File: config.mk
export PLATFORM = ihp-sg13g2
export DESIGN_NAME = key_event_scheduler
export DESIGN_NICKNAME = d
export VERILOG_FILES = /design/src/rtl/key_sched_pkg.sv /design/src/rtl/key_debounce_filter.sv /design/src/rtl/key_event_scheduler.sv
export SDC_FILE = /design/constraint.sdc
export NUM_CORES = 1
export LEC_CHECK = 0
export ABC_AREA = 1
export BUFFER_PORTS_ARGS = -buffer_cell sg13g2_buf_4
export CAP_MARGIN = 20
export CORE_MARGIN = 35
export CORE_UTILIZATION = 50
export CTS_BUF_LIST = sg13g2_buf_4
export CTS_CLUSTER_DIAMETER = 150
export DETAILED_ROUTE_END_ITERATION = 8
export PLACE_DENSITY = 0.81
export SETUP_SLACK_MARGIN = 0.3
export SLEW_MARGIN = 10
export SYNTH_ARGS = -nofsm -noshare
export SYNTH_HDL_FRONTEND = slang
export SYNTH_SLANG_ARGS = --single-unit
File: constraint.sdc
create_clock -name iClk -period 3.5 [get_ports iClk]
set_input_delay 0.875 -clock iClk [delete_from_list [all_inputs] [get_ports iClk]]
set_output_delay 0.875 -clock iClk [all_outputs]
set_load 0.005 [all_outputs]
File: src/rtl/key_sched_pkg.sv
// Shared definitions for the key event scheduler: arbiter state encoding
// and the round-robin index step used by the grant search.
package key_sched_pkg;

  typedef enum logic {
    IDLE    = 1'b0,
    PRESENT = 1'b1
  } arbState_t;

  // Next index after idx in a ring of n entries; n-1 wraps to 0 even when
  // n is not a power of two.
  function automatic int unsigned rrNext(input int unsigned idx, input int unsigned n);
    return (idx + 32'd1 >= n) ? 32'd0 : idx + 32'd1;
  endfunction

endpackage

File: src/rtl/key_debounce_filter.sv
// Per-button filter: 2-flop synchroniser on the active-low pin followed by
// a consecutive-mismatch counter. The filtered level flips once the
// synchronised level has disagreed with it for COUNT_NUM cycles in a row.
// oRise is high for exactly the first cycle the filtered level reads 1.
module key_debounce_filter #(
  parameter int COUNT_NUM = 5
) (
  input  logic iClk,
  input  logic iRst_n,
  input  logic iBtn_n,
  output logic oLevel,
  output logic oRise
);

  localparam int CNT_W = (COUNT_NUM > 1) ? $clog2(COUNT_NUM) : 1;
  localparam logic [CNT_W-1:0] CNT_MAX = CNT_W'(COUNT_NUM - 1);

  logic             syncP0;
  logic             syncP1;
  logic [CNT_W-1:0] cnt;

  // Bring the raw pressed level into the iClk domain.
  always_ff @(posedge iClk or negedge iRst_n) begin
    if (!iRst_n) begin
      syncP0 <= 1'b0;
      syncP1 <= 1'b0;
    end else begin
      syncP0 <= ~iBtn_n;
      syncP1 <= syncP0;
    end
  end

  // Count consecutive disagreements; any agreement restarts the count.
  always_ff @(posedge iClk or negedge iRst_n) begin
    if (!iRst_n) begin
      cnt    <= '0;
      oLevel <= 1'b0;
      oRise  <= 1'b0;
    end else begin
      oRise <= 1'b0;
      if (syncP1 == oLevel) begin
        cnt <= '0;
      end else if (cnt == CNT_MAX) begin
        cnt    <= '0;
        oLevel <= ~oLevel;
        oRise  <= ~oLevel;
      end else begin
        cnt <= cnt + 1'b1;
      end
    end
  end

endmodule

File: src/rtl/key_event_scheduler.sv
// Debounces NUM_KEYS active-low buttons, turns each press into a pending
// event and hands events one at a time to the consumer over valid/ready,
// granting in round-robin order starting after the last granted key.
// Optional build macro: KEY_AUTO_REPEAT_EN adds per-key hold timers that
// re-raise an event after REPEAT_DELAY cycles and then every REPEAT_PERIOD.
module key_event_scheduler
  import key_sched_pkg::*;
#(
  parameter int NUM_KEYS      = 4,
  parameter int COUNT_NUM     = 5,
  parameter int REPEAT_DELAY  = 25000000,
  parameter int REPEAT_PERIOD = 5000000,
  localparam int KEY_W        = $clog2(NUM_KEYS)
) (
  input  logic                iClk,
  input  logic                iRst_n,
  input  logic [NUM_KEYS-1:0] iBtn_n,
  input  logic                iReady,
  output logic                oValid,
  output logic [KEY_W-1:0]    oKey,
  output logic [NUM_KEYS-1:0] oLevel,
  output logic [NUM_KEYS-1:0] oPending,
  output logic                oDrop
);

  if (NUM_KEYS < 2 || NUM_KEYS > 16 || COUNT_NUM < 1 ||
      REPEAT_DELAY < 1 || REPEAT_PERIOD < 1) begin : gParamCheck
    $error("key_event_scheduler: parameter out of range");
  end

  logic [NUM_KEYS-1:0] level;
  logic [NUM_KEYS-1:0] rise;
  logic [NUM_KEYS-1:0] setMask;
  logic [NUM_KEYS-1:0] clrMask;
  logic [NUM_KEYS-1:0] pending;
  logic [KEY_W-1:0]    last;
  logic [KEY_W-1:0]    sel;
  logic                found;
  logic                grant;
  int unsigned         idx;
  arbState_t           state;
  arbState_t           stateNext;

  for (genvar k = 0; k < NUM_KEYS; k++) begin : gKey
    key_debounce_filter #(
      .COUNT_NUM (COUNT_NUM)
    ) uFilter (
      .iClk   (iClk),
      .iRst_n (iRst_n),
      .iBtn_n (iBtn_n[k]),
      .oLevel (level[k]),
      .oRise  (rise[k])
    );
  end

`ifdef KEY_AUTO_REPEAT_EN
  localparam int HOLD_MAX = (REPEAT_DELAY > REPEAT_PERIOD) ? REPEAT_DELAY : REPEAT_PERIOD;
  localparam int HOLD_W   = $clog2(HOLD_MAX + 1);

  logic [NUM_KEYS-1:0] repFire;

  for (genvar k = 0; k < NUM_KEYS; k++) begin : gRepeat
    logic [HOLD_W-1:0] holdCnt;
    logic [HOLD_W-1:0] target;
    logic              repeating;

    // First repeat waits the long delay, later ones the shorter period.
    assign target     = repeating ? HOLD_W'(REPEAT_PERIOD) : HOLD_W'(REPEAT_DELAY);
    assign repFire[k] = level[k] && (holdCnt == target);

    // Hold timer: counts cycles held, restarts after each repeat fires.
    always_ff @(posedge iClk or negedge iRst_n) begin
      if (!iRst_n) begin
        holdCnt   <= '0;
        repeating <= 1'b0;
      end else if (!level[k]) begin
        holdCnt   <= '0;
        repeating <= 1'b0;
      end else if (repFire[k]) begin
        holdCnt   <= HOLD_W'(1);
        repeating <= 1'b1;
      end else begin
        holdCnt <= holdCnt + 1'b1;
      end
    end
  end

  assign setMask = rise | repFire;
`else
  assign setMask = rise;
`endif

  assign clrMask  = grant ? (NUM_KEYS'(1) << sel) : '0;
  assign oValid   = (state == PRESENT);
  assign oLevel   = level;
  assign oPending = pending;

  // Arbiter state register.
  always_ff @(posedge iClk or negedge iRst_n) begin
    if (!iRst_n) begin
      state <= IDLE;
    end else begin
      state <= stateNext;
    end
  end

  // Round-robin search from last+1 and grant/handshake transitions.
  always_comb begin
    stateNext = state;
    grant     = 1'b0;
    sel       = '0;
    found     = 1'b0;
    idx       = 32'(last);
    for (int i = 0; i < NUM_KEYS; i++) begin
      idx = rrNext(idx, NUM_KEYS);
      if (!found && pending[KEY_W'(idx)]) begin
        found = 1'b1;
        sel   = KEY_W'(idx);
      end
    end
    case (state)
      IDLE: begin
        if (found) begin
          stateNext = PRESENT;
          grant     = 1'b1;
        end
      end
      PRESENT: begin
        if (iReady) begin
          stateNext = IDLE;
        end
      end
      default: stateNext = IDLE;
    endcase
  end

  // Pending set/clear (a new set beats a same-cycle grant), drop flag,
  // and the presented key / round-robin pointer captured on grant.
  always_ff @(posedge iClk or negedge iRst_n) begin
    if (!iRst_n) begin
      pending <= '0;
      oDrop   <= 1'b0;
      oKey    <= '0;
      last    <= KEY_W'(NUM_KEYS - 1);
    end else begin
      pending <= (pending & ~clrMask) | setMask;
      oDrop   <= |(setMask & pending & ~clrMask);
      if (grant) begin
        oKey <= sel;
        last <= sel;
      end
    end
  end

endmodule

-- Word level (Yosys, flattened, before mapping)
Index checks and enable logic that the tools add are counted.
- register bits after elaboration: 38
- latch bits: 0
- memory bits (writable): 0
- ROM bits: 0
- bits of input ports: 7
- output and inout port bits: 12
- logic and storage cells: 120
- memories: 0
- $add $sub $neg: 8
- multiply operators: 0
- divide/modulo/power cells: 0
- order comparisons: 8
- equality and inequality tests: 8
- shifts and indexed selects: 1
- muxes and demuxes: 41
- bitwise gates (word level): 18
- reductions and logical operators: 11
- operator list (operator ; number):
    32-bit by 3-bit greater-or-equal comparator with 1-bit output, second input constant ; 3
    3-bit 2-to-1 mux ; 9
    1-bit 2-to-1 mux ; 19
    1-bit inverter ; 13
    3-bit by 1-bit adder with 3-bit output, second input constant ; 4
    4-bit AND ; 3
    3-bit == test, second input constant ; 4
    2-bit by 3-bit less-than comparator with 1-bit output, second input constant ; 4
    2-bit 2-to-1 mux ; 5
    1-bit binary-select mux with 2-bit select ; 4
    4-bit 2-to-1 mux ; 2
    2-bit AND reduction ; 4
    5-bit by 1-bit adder with 6-bit output, second input constant ; 1
    6-bit by 3-bit greater-or-equal comparator with 1-bit output, second input constant ; 1
    4-bit by 1-bit adder with 5-bit output, second input constant ; 1
    5-bit 2-to-1 mux ; 1
    3-bit by 1-bit adder with 4-bit output, second input constant ; 1
    1-bit == test ; 4
    4-bit inverter ; 1
    4-bit OR ; 1
    4-bit OR reduction ; 1
    1-bit by 2-bit left shift with 4-bit output, first input constant ; 1
    2-bit by 1-bit adder with 3-bit output, second input constant ; 1
    1-bit logical AND ; 3
    2 further kinds ; 4

-- Longest topological paths before layout
- depth after elaboration: 22
- mapped depth: 15
- depth with buffers taken out: 14

-- Hierarchy
Synthesis repeated with hierarchy kept, for this count alone.
- cell total of the unflattened synthesis: 199
- area, all modules: 3334.9 um2
- modules (own cells, without submodules) (module ; instances ; cells each ; area each (um2) ; seq. area each (um2)):
    key_debounce_filter at gKey[1].uFilter ... ; 3 ; 26 ; 506.2 ; 342.9
    key_event_scheduler ; 1 ; 97 ; 1326.3 ; 489.9
    key_debounce_filter at gKey[0].uFilter ; 1 ; 24 ; 489.9 ; 342.9

-- Worst setup path before layout
OpenSTA, ideal clock, no wires.
- kind: register -> register
- start point: register last[0]
- end point: register oDrop
- library setup time: 116 ps
- data arrival time: 1028 ps
- required time: 3384 ps
- slack: 2356 ps
- cell stages (with the launch flop): 16
- path buffers: 2
- period minus slack after synthesis: 1144 ps
- cells stage by stage: dfrbpq_1 -> buf_16 -> inv_8 -> nand2_2 -> nand2_2 -> nor2_2 -> inv_2 -> o21ai_1 -> buf_4 -> inv_2 -> nor2b_2 -> nand2_2 -> nand2_2 -> nor2b_2 -> nor2_1 -> nand2_1
- longest elaborated chain between the ends: 22
- elaborated cells between the ends (all ways): 41
- those cells by class: add/sub: 4; order compare: 4; shift: 1; mux: 23; bitwise: 2; reduce/logical: 7
- RTL lines (element ; line ; RTL):
    start, declared ; key_event_scheduler.sv:36 ; logic [KEY_W-1:0] last;
    start signal, assigned ; key_event_scheduler.sv:144 ; last <= KEY_W'(NUM_KEYS - 1);
    start signal, assigned ; key_event_scheduler.sv:150 ; last <= sel;
    2-bit by 1-bit adder with 3-bit output * ; key_sched_pkg.sv:13 ; return (idx + 32'd1 >= n) ? 32'd0 : idx + 32'd1;
    32-bit by 3-bit greater-or-equal comparator with 1-bit output ; key_sched_pkg.sv:13 ;
    3-bit 2-to-1 mux * ; key_sched_pkg.sv:13 ;
    3-bit by 1-bit adder with 4-bit output ; key_sched_pkg.sv:13 ;
    32-bit by 3-bit greater-or-equal comparator with 1-bit output ; key_sched_pkg.sv:13 ;
    4-bit 2-to-1 mux ; key_sched_pkg.sv:13 ;
    4-bit by 1-bit adder with 5-bit output / 1-bit binary-select mux with 2-bit select (equally long branches) ; key_sched_pkg.sv:13, key_event_scheduler.sv:116 ;
    32-bit by 3-bit greater-or-equal comparator with 1-bit output / 1-bit 2-to-1 mux (equally long branches) ; key_sched_pkg.sv:13, key_event_scheduler.sv:116 ;
    [... 6 more ...] ; -- ;
    1-bit logical AND ; key_event_scheduler.sv:116 ; if (!found && pending[KEY_W'(idx)]) begin
    1-bit 2-to-1 mux ; key_event_scheduler.sv:116 ;
    1-bit 2-to-1 mux ; key_event_scheduler.sv:123 ; if (found) begin
    1-bit 2-to-1 mux ; key_event_scheduler.sv:121 ; case (state)
    4-bit 2-to-1 mux * ; key_event_scheduler.sv:93 ; assign clrMask = grant ? (NUM_KEYS'(1) << sel) : '0;
    4-bit inverter * ; key_event_scheduler.sv:147 ; oDrop <= |(setMask & pending & ~clrMask);
    4-bit AND * ; key_event_scheduler.sv:147 ;
    4-bit OR reduction * ; key_event_scheduler.sv:147 ;
    end signal, assigned ; key_event_scheduler.sv:147 ;
    end, declared ; key_event_scheduler.sv:23 ; output logic oDrop
Every way passes the cells marked *; elsewhere a longest branch is shown, timed or not. The select of a mux whose other input is x is not followed.
A chain may end at the register's enable or synchronous reset.

-- Final worst setup path
Same ends and word-level chain as after synthesis.

==> reports/metrics.cfg <==
[drt]
ant_nets = 0
drtIter0Drc = 53
via_per_inst = 5.40
firstDrtPassIters = 4
vias = 1139
drcViolationCount = 0
wl_per_cell_um = 20.5
drt-total-wl_mm = 4.34

[worst_setup_path]
worstPathArrival_ps = 1680
required_ps = 3600
regToRegSetupSlack_ps = 1920
crit_fanout = 8
cp-start-kind = register
path_class = register to register
endpoint_kind = register

[grt]
gr-total-overflow = 0
metal4_usage_pct = 0
use_metal3_pct = 4.36
grt_use_metal2_pct = 7.29
grt_pass1_wl_mm = 7.07
grt_util_all_layers_pct = 2.84
grt_start_max_net_pins = 9
grt_pass1_vias = 1208
antenna_found_initial = 0
busiest_layer = Metal2

[die]
die_x_um = 150
initial_core_util_pct = 52.8
rows = 20
ioPinCount = 19
core_um2 = 6020
floorplan.tapcells = 0
die-area_um2 = 22400
die_y_um = 150

[cts]
ctsHoldBuffers = 0
cts_sinks = 38
cts_tree = done
htreeDepth = 3
cts_buffers = 9
cts_resized = 0
clk_latency_ps = 210
path_clk_slew_ps = 40
cts_setup_buffers = 0
cts_max_path_buffers = 2
clockRootBuffer = buf_4

[sta]
setup_viol = 0
final.setup_skew_ps = 2.35
hold_violations = 0
slew_viol_final = 0
finalCriticalPeriod_ps = 1580
fmax_mhz = 632
drv_fanout = 0
rsz0062_at_grt = no
min_period_over_period_pct = 45.2
slew-limit-headroom_pct = 84.7
worst_pin_slew_ps = 383
setup_tns_ps = 0

[hold_path]
hold_class = register to register

[flow_run]
cap_viol_max_count = 0

[pwr]
p_clk_share_pct = 12.4
leakagePower_nw = 173
p_int_mw = 1.08
powerDensity_nw_per_um2 = 422
switching_power_uw = 414
seqPwrFrac_pct = 55.2
power.share.combinational_pct = 32.4
power_switching_share_pct = 27.6
ir_drop_v = 0.00338

[layout]
finalNetCount = 218
area_growth_syn_to_layout_pct = 11.5
antenna_cells = 0
drive_gt1_share_pct = 26.5
fin_util_pct = 58.9
nFillCells = 328

[place]
gp_congestion = 0.481
post-dp-hpwl_mm = 3.50
port_buffers = 18

[synthesis]
synth-seq-cells = 38
syn-num-nets = 188
synth_area_um2 = 3180
syn_area_per_cell_um2 = 17.6
syn_inst = 181
synth-seq-area-share_pct = 58.5
yosysWarnings = 1
ys_types = 24

[outcome]
status = finished, final reports clean

-- critical path: stages (launching register included) --
cell and delay (ps):
dfrbpq_1 230, buf_1 200, inv_8 60, nand2_2 40, nand2_2 50, nor2_2 100, inv_2 50, o21ai_1 320
nor3_2 130, nand2_1 60, nand2_1 70, nor2_1 80, nor2_1 50, nand2_1 40
-- per-stage QoR --
stage | total power [mW] | instances | hold slack [ps] | setup slack (ps) | area, µm²
final | 1.50 | 211 | 196 | 1920 | 3550
after global routing | 1.59 | 211 | 203 | 1750 | 3550
after CTS | 1.51 | 211 | 199 | 1920 | 3550
after detailed placement | 1.32 | 200 | 186 | 1790 | 3410
after global placement | 1.31 | 200 | 185 | 1810 | 3410
after floorplan | 1.21 | 181 | 184 | 2360 | 3180
-- final cells by class --
cell class                 count  area [µm²]  share of cell area (%)
clock inverter                 2        10.9                   0.307
inverter                      25         152                    4.30
sequential                    38        1860                    52.5
multi-input combinational    112        1080                    30.4
timing repair buffer          25         312                    8.80
clock buffer                   9         131                    3.68
-- power by group through the flow --
stage                     Combinational, mW  Sequential [mW]  Clock [mW]
final                                 0.485            0.826       0.185
after global routing                  0.549            0.836       0.205
after CTS                             0.494            0.827       0.191
after detailed placement              0.490            0.834           0
after global placement                0.481            0.833           0
after floorplan                       0.389            0.817           0
-- path summary, 6_finish.rpt --
kind | from | to | cells after the start
setup / recovery | last[0] | oDrop | 13
hold / removal | gKey[1].uFilter.syncP0 | gKey[1].uFilter.syncP1 | 0
setup reg to reg | last[0] | oDrop | 13
hold reg to reg | gKey[1].uFilter.syncP0 | gKey[1].uFilter.syncP1 | 0
max in group asynchronous | iRst_n | last[1] | 4
min in group asynchronous | iRst_n | gKey[3].uFilter.syncP0 | 1
-- cells in the final DEF (no fill, tap or decap), types with 7 or more instances in the layout --
cell | netlist | final
buf_1 | 4 | 7
nor3_1 | 13 | 13
nor2_1 | 18 | 18
dfrbpq_1 | 38 | 38
nand2_1 | 22 | 22
a21oi_1 | 7 | 7
nand2_2 | 10 | 10
inv_1 | 22 | 24
nor2_2 | 9 | 9
buf_4 | 1 | 27
-- per-layer routing --
metal | wire, µm | vias up
Metal5 | 0 | -
Metal4 | 16 | 0
Metal3 | 1830 | 6
Metal2 | 2490 | 481
Metal1 | - | 652
-- sequential cells by signal, indices dropped and copies added (netlist names) --
signal and cells:
oDrop 1, last 2, gKey.uFilter.syncP1 4, gKey.uFilter.oLevel 4, gKey.uFilter.cnt 12, oKey 2, oPending 4, oValid 1
gKey.uFilter.syncP0 4, gKey.uFilter.oRise 4
-- Yosys cell counts --
cell      number  area (µm²)
inv_1         22         120
buf_4          1        14.5
dfrbpq_1      38        1860
nor2b_1        4        36.3
nor2_2         9        98.0
nor3_1        13         118
nand4_1        1        10.9
nor3_2         3        49.0
inv_8          1        18.1
a21oi_1        7        63.5
inv_2          2        14.5
nand3_1        1        9.07
a21o_1         2        25.4
nor2b_2        3        38.1
xor2_1         5        72.6
buf_1          4        29.0
nand2b_2       1        14.5
nand2_2       10         109
o21ai_1        6        54.4
nand2_1       22         160
xnor2_1        5        72.6
buf_16         1        45.4
nor2_1        18         131
nand2b_1       2        18.1
-- cell families (layout without fill, tap and decap cells) --
family / after synthesis / after routing / share of synthesized area, %
AOI/OAI and AO/OA: 15 / 15 / 4.50
xor gates and xnor gates: 10 / 10 / 4.56
buffers and inverters: 31 / 61 / 7.58
DFF: 38 / 38 / 58.5
and+or+nand+nor: 87 / 87 / 24.9
Power figures use the tool's default switching activity.
